$ cat config.mk
export PLATFORM = asap7
export DESIGN_NAME = imem_loader
export DESIGN_NICKNAME = d
export VERILOG_FILES = /design/src/rtl/mips_pkg.sv /design/src/rtl/imem_loader_byte_word_packer.sv /design/src/rtl/imem_loader.sv
export SDC_FILE = /design/constraint.sdc
export NUM_CORES = 1
export LEC_CHECK = 0
export BUFFER_PORTS_ARGS = -buffer_cell BUFx2_ASAP7_75t_R
export CAP_MARGIN = 20
export CORE_MARGIN = 3
export CORE_UTILIZATION = 53
export CORNER = BC
export DETAILED_ROUTE_END_ITERATION = 16
export GPL_TIMING_DRIVEN = 0
export PLACE_DENSITY_LB_ADDON = 0.15
export SYNTH_ARGS = -nofsm -noshare
export SYNTH_HDL_FRONTEND = slang
export SYNTH_SLANG_ARGS = --single-unit
$ cat constraint.sdc
# times in ps, capacitances in fF
create_clock -name clk -period 280 [get_ports clk]
set_clock_uncertainty 15 [all_clocks]
set_input_delay 0 -clock clk [delete_from_list [all_inputs] [get_ports clk]]
set_output_delay 0 -clock clk [all_outputs]
set_load 0.5 [all_outputs]
$ cat src/rtl/mips_pkg.sv
// Shared definitions for the boot-time program loader: loader FSM states,
// frame target codes and memory word-address width.
package mips_pkg;

    localparam int unsigned MEM_AW = 8;

    localparam logic [7:0] TGT_INSTR = 8'h00;
    localparam logic [7:0] TGT_DATA  = 8'h01;

    typedef enum logic [3:0] {
        S_IDLE,
        S_ADDR,
        S_COUNT,
        S_DATA,
        S_WRITE,
        S_CHECK,
        S_HOLD,
        S_DONE,
        S_ERROR
    } loader_state_t;

    // States in which the loader takes a byte from the stream.
    function automatic logic state_accepts(input loader_state_t s);
        return (s == S_IDLE) || (s == S_ADDR) || (s == S_COUNT) ||
               (s == S_DATA) || (s == S_CHECK);
    endfunction

endpackage

$ cat src/rtl/imem_loader_byte_word_packer.sv
// byte_word_packer: collects four bytes, MSB first, into a 32-bit word.
// word_valid pulses for one cycle after the fourth byte has been shifted in;
// word holds its value until the next byte arrives.
module byte_word_packer (
    input  logic        clk,
    input  logic        reset,
    input  logic [7:0]  in_data,
    input  logic        in_valid,
    output logic        last_byte,
    output logic        word_valid,
    output logic [31:0] word
);

    logic [31:0] r_shift;
    logic [1:0]  r_cnt;
    logic        r_word_valid;

    // Shift accepted bytes in and count position within the word.
    always_ff @(posedge clk) begin
        if (reset) begin
            r_shift      <= '0;
            r_cnt        <= '0;
            r_word_valid <= 1'b0;
        end else begin
            r_word_valid <= in_valid && (r_cnt == 2'd3);
            if (in_valid) begin
                r_shift <= {r_shift[23:0], in_data};
                r_cnt   <= r_cnt + 2'd1;
            end
        end
    end

    assign last_byte  = (r_cnt == 2'd3);
    assign word_valid = r_word_valid;
    assign word       = r_shift;

endmodule

$ cat src/rtl/imem_loader.sv
// imem_loader: framed byte-stream loader for instruction/data memory.
// Frame: TARGET, START, COUNT (0 = 256 words), then 4*COUNT payload bytes.
// Optional IMEM_LOADER_CHECKSUM_EN appends an XOR-of-payload byte that must
// match before the core is released.
module imem_loader
    import mips_pkg::*;
#(
    parameter int unsigned RELEASE_DELAY = 2
) (
    input  logic              clk,
    input  logic              reset,
    input  logic [7:0]        in_data,
    input  logic              in_valid,
    output logic              in_ready,
    output logic              instr_write_enable,
    output logic [MEM_AW-1:0] instr_write_addr,
    output logic [31:0]       instr_write_data,
    output logic              data_init_write_enable,
    output logic [MEM_AW-1:0] data_init_addr,
    output logic [31:0]       data_init_data,
    output logic              core_reset,
    output logic              load_done,
    output logic              load_error
);

    localparam logic [3:0] HOLD_LAST = 4'(RELEASE_DELAY - 1);

    loader_state_t     r_state, w_next;
    logic              r_in_ready;
    logic              r_target;
    logic [MEM_AW-1:0] r_start;
    logic [MEM_AW-1:0] r_widx;
    logic [8:0]        r_words_left;
    logic [3:0]        r_hold_cnt;
    logic              r_iwe, r_dwe;
    logic [MEM_AW-1:0] r_iaddr, r_daddr;
    logic [31:0]       r_idata, r_ddata;
    logic              r_core_reset, r_done, r_error;
`ifdef IMEM_LOADER_CHECKSUM_EN
    logic [7:0]        r_csum;
`endif

    logic              w_accept;
    logic              w_pack_in;
    logic              w_pack_last;
    logic              w_pack_valid;
    logic [31:0]       w_word;
    logic [MEM_AW-1:0] w_addr;

    assign w_accept  = in_valid && r_in_ready;
    assign w_pack_in = w_accept && (r_state == S_DATA);
    assign w_addr    = r_start + r_widx;

    byte_word_packer u_packer (
        .clk        (clk),
        .reset      (reset),
        .in_data    (in_data),
        .in_valid   (w_pack_in),
        .last_byte  (w_pack_last),
        .word_valid (w_pack_valid),
        .word       (w_word)
    );

    // State register.
    always_ff @(posedge clk) begin
        if (reset) r_state <= S_IDLE;
        else       r_state <= w_next;
    end

    // Next-state decode from the frame stream and word bookkeeping.
    always_comb begin
        w_next = r_state;
        case (r_state)
            S_IDLE:  if (w_accept)
                         w_next = (in_data == TGT_INSTR || in_data == TGT_DATA) ? S_ADDR : S_ERROR;
            S_ADDR:  if (w_accept) w_next = S_COUNT;
            S_COUNT: if (w_accept) w_next = S_DATA;
            S_DATA:  if (w_accept && w_pack_last) w_next = S_WRITE;
            S_WRITE: begin
                if (r_words_left == 9'd1)
`ifdef IMEM_LOADER_CHECKSUM_EN
                    w_next = S_CHECK;
`else
                    w_next = S_HOLD;
`endif
                else
                    w_next = S_DATA;
            end
`ifdef IMEM_LOADER_CHECKSUM_EN
            S_CHECK: if (w_accept) w_next = (in_data == r_csum) ? S_HOLD : S_ERROR;
`endif
            S_HOLD:  if (r_hold_cnt == HOLD_LAST) w_next = S_DONE;
            default: w_next = r_state;
        endcase
    end

    // Header capture, memory write pulses, release timing and status flags.
    always_ff @(posedge clk) begin
        if (reset) begin
            r_in_ready   <= 1'b0;
            r_target     <= 1'b0;
            r_start      <= '0;
            r_widx       <= '0;
            r_words_left <= '0;
            r_hold_cnt   <= '0;
            r_iwe        <= 1'b0;
            r_dwe        <= 1'b0;
            r_iaddr      <= '0;
            r_idata      <= '0;
            r_daddr      <= '0;
            r_ddata      <= '0;
            r_core_reset <= 1'b1;
            r_done       <= 1'b0;
            r_error      <= 1'b0;
`ifdef IMEM_LOADER_CHECKSUM_EN
            r_csum       <= '0;
`endif
        end else begin
            r_in_ready   <= state_accepts(w_next);
            r_core_reset <= (w_next != S_DONE);
            if (w_next == S_DONE)  r_done  <= 1'b1;
            if (w_next == S_ERROR) r_error <= 1'b1;
            r_iwe <= 1'b0;
            r_dwe <= 1'b0;
            case (r_state)
                S_IDLE:  if (w_accept) r_target <= in_data[0];
                S_ADDR:  if (w_accept) begin
                             r_start <= in_data;
                             r_widx  <= '0;
                         end
                S_COUNT: if (w_accept)
                             r_words_left <= (in_data == 8'h00) ? 9'd256 : {1'b0, in_data};
                S_WRITE: if (w_pack_valid) begin
                             if (r_target) begin
                                 r_dwe   <= 1'b1;
                                 r_daddr <= w_addr;
                                 r_ddata <= w_word;
                             end else begin
                                 r_iwe   <= 1'b1;
                                 r_iaddr <= w_addr;
                                 r_idata <= w_word;
                             end
                             r_widx       <= r_widx + 1'b1;
                             r_words_left <= r_words_left - 9'd1;
                             r_hold_cnt   <= '0;
                         end
                S_HOLD:  r_hold_cnt <= r_hold_cnt + 4'd1;
                default: ;
            endcase
`ifdef IMEM_LOADER_CHECKSUM_EN
            if (w_pack_in) r_csum <= r_csum ^ in_data;
`endif
        end
    end

    assign in_ready               = r_in_ready;
    assign instr_write_enable     = r_iwe;
    assign instr_write_addr       = r_iaddr;
    assign instr_write_data       = r_idata;
    assign data_init_write_enable = r_dwe;
    assign data_init_addr         = r_daddr;
    assign data_init_data         = r_ddata;
    assign core_reset             = r_core_reset;
    assign load_done              = r_done;
    assign load_error             = r_error;

endmodule

==> results.tsv <==
metric	value	unit
status	completed	
Initial Utilization	54.27	%
Die Ht	19.80	µm
switching portion of total power	26.43	%
endpoints failing hold	0	
reg-to-reg setup timing slack	7	ps
initial DRC count	199	
Post-DRT Antenna Nets	0	
Placer Congestion	0.5975	
Critical path origin	r_widx[0]$_SDFFE_PP0P_	
IO buf count	96	
post-synth top area share	44.80	%
Syn Nets	790	
HPWL Detailed	1.775	mm
htree depth	4	
Pwr Total	1.901	mW
worst slew pin tran	56.33	ps
die area	391.9	µm²
share of cells above drive strength 1	45.54	%
Area Overhead vs Synth	20.87	%
vias in the first global route	6900	
CTS sink count	155	
total congestion overflow	0	
Post-synth top cells	DFFHQNx1, INVx1, OA211x2, NAND2x1, AO21x1	
Max VDD drop	0.005823	V
max cap viols	0	
Crit path required time	319	ps
Yosys cell types	39	
Final #Nets	976	
Avg Synthesized Cell Area	0.1300	µm²
Final Util	65.60	%
largest net degree at the start of global routing	17	
drc violations	0	
Boundary Pins	97	
Psw	0.5025	mW
CP max FO	6	
Setup crit start kind	register	
RSZ-0062 raised after global routing	yes	
row count	50	
Syn Inst Count	776	
vias	7677	
Clock Path Buffers	2	
Int Power	1.399	mW
minimum clock period	273.2	ps
Comb power frac	10.7	%
sequential power share	45.8	%
largest area contributor in the netlist	DFFHQNx1	
M4 wire length	267	µm
# setup viols final	0	
DP Worst Slack	-5.970	ps
logic depth of the worst register-to-register path	12	
placed cell count	972	
M3 routed WL	1.140	mm
drt pass-1 iters	4	
ys async rst share	0	%
root buffer cell	BUFx4	
Finished Layout Cells	1075	
Post-Route WL	2.376	mm
Area contributors post-synth	DFFHQNx1, OA211x2, NAND2x1	
Worst-Skew Late Latency	63	ps
Core ar.	185.9	µm²
FF/Latch Area	45.20	µm²
vias per inst	7.141	
arrival time at the worst endpoint	312	ps
Hold Crit Class	in -> reg	
Synth Warn #	1	
fmax	3.661	GHz
final worst setup slack	6.850	ps
WL M2	908	µm
fin. max-slew vios	0	
Synth Flop Type	DFFHQNx1	
first-pass GRT wire length	3.668	mm
post-synthesis sequential area ratio	44.80	%
Pleak	87.51	nW
cell with the most instances after synthesis	DFFHQNx1	
Worst slew margin	82.40	%
clock share of power	43.5	%
final worst-path cycle share	97.55	%
register bit total from synthesis	155	
CTS tree	done	
crit path kind	reg -> reg	
reg-to-reg endpoint	instr_write_addr[6]$_SDFFE_PP0P_	
crit path to	instr_write_addr[6]$_SDFFE_PP0P_	
synthesized cell area	100.9	µm²
CTS Buf Count	17	
n_diodes	0	
die width	19.80	µm
Critical R2R Launch	r_widx[0]$_SDFFE_PP0P_	
Worst-path clk slew	13	ps
wire length per cell	2.210	µm
filler cell count	960	
Pwr Density	15590	nW/µm²
Crit. End Element	register	
GRT Util Overall	7.271	%
area of the multi-input gates	44.95	µm²
-- power groups by stage --
stage	clock [mW]	combinational, mW	sequential (mW)
CTS	0.827	0.202	0.871
finish	0.827	0.204	0.870
detailed placement	0	0.177	0.898
floorplan	0	0.148	0.897
global route	0.854	0.211	0.870
global placement	0	0.176	0.897
-- routing by layer --
| layer | part of all wire [%] | vias to the layer above | global-route usage [%] |
|---|---|---|---|
| M2 | 38 | 4149 | 16.33 |
| M6 | 0 | 0 | 0 |
| M4 | 11 | 80 | 2.820 |
| M3 | 48 | 472 | 14.49 |
| M1 | - | 2976 | - |
| M7 | 0 | - | 0 |
| M5 | 2.5 | 0 | 1.581 |
-- cell type report --
cell class / instances / share of cell area (%)
Timing Repair Buffer: 167 / 10.04
Clock inverter: 12 / 1.363
Sequential cell: 155 / 37.06
Tap cell: 100 / 2.391
Multi-Input combinational cell: 427 / 36.86
Clock buffer: 20 / 3.407
Inverter: 136 / 4.902
Buffer: 58 / 3.969
-- worst max-delay path, cell delays in order, from the launching register on --
cell	delay, ps
DFFHQNx1	36
BUFx3	19
NOR2x2	10
FAx1	17
INVx1	12
FAx1	21
INVx1	13
FAx1	25
MAJx2	23
MAJx2	17
XNOR2x2	27
NAND2x1	9
OA211x2	20
-- layout by cell type (no fill, tap or decap), types with 3 or more instances in the layout --
master / Yosys / layout
AOI21x1: 10 / 10
AND5x1: 5 / 5
INVx3: 0 / 3
DFFHQNx1: 155 / 155
INVx1: 134 / 134
XNOR2x2: 10 / 10
NOR2x1: 9 / 8
OA211x2: 125 / 125
MAJx2: 4 / 4
OAI21x1: 7 / 7
OA21x2: 14 / 14
AND4x1: 7 / 7
BUFx6f: 5 / 5
OR4x1: 7 / 7
AO21x1: 44 / 44
BUFx10: 0 / 16
OR5x1: 7 / 7
INVx5: 0 / 3
INVx6: 0 / 4
AND2x2: 18 / 18
BUFx3: 13 / 19
AO32x1: 4 / 4
FAx1: 3 / 3
BUFx2: 39 / 200
OR3x1: 14 / 14
NAND2x1: 99 / 99
OR2x2: 6 / 6
AND3x1: 18 / 18
-- through the flow --
step,TNS (ps),hold WS [ps],cell area (µm²)
after floorplan,0,-17.47,100.9
after detailed placement,-10.94,-1.151,110.8
final,0,7.085,121.9
after CTS,0,5.998,121.5
after global routing,-4.032,6.643,121.9
after global placement,-7.255,-1.546,110.8
-- cells by family after synthesis --
group	count (synthesis)	share of synthesized area, %
AOI/OAI and AO/OA	215	24.00
xor gates and xnor gates	11	1.749
adders and majority gates	7	1.127
buffers and inverters	194	10.71
DFF	155	44.80
and+or+nand+nor	194	17.62
-- how the worst min path moves through the flow --
stage | start | endpoint | slack [ps] | cells past startpoint
final | in_data[5] | r_start[5]$_SDFFE_PP0P_ | 7 | 7
after global routing | in_data[5] | r_start[5]$_SDFFE_PP0P_ | 7 | 7
after CTS | in_data[5] | r_start[5]$_SDFFE_PP0P_ | 6 | 7
after detailed placement | reset | r_state[3]$_SDFF_PP0_ | -1 | 2
after global placement | reset | r_state[3]$_SDFF_PP0_ | -2 | 2
after floorplan | reset | r_state[3]$_SDFF_PP0_ | -17 | 1
-- timing repair --
action | in CTS | in global routing
setup buffers | 1 | 4
setup endpoints to repair | 2 | 2
gates resized for setup | 1 | 1
hold endpoints to repair | 44 | 0
pin swaps | 2 | 4
hold buffers | 66 | 0
-- registers in the layout, summed over array words and instances (netlist names), 2 cells and up --
register and count:
data_init_addr 8, data_init_data 32, instr_write_addr 8, instr_write_data 32
r_hold_cnt 4, r_start 8, r_state 4, r_widx 8
r_words_left 9, u_packer.r_cnt 2, u_packer.word 32
(Power assumes the default switching activity.)
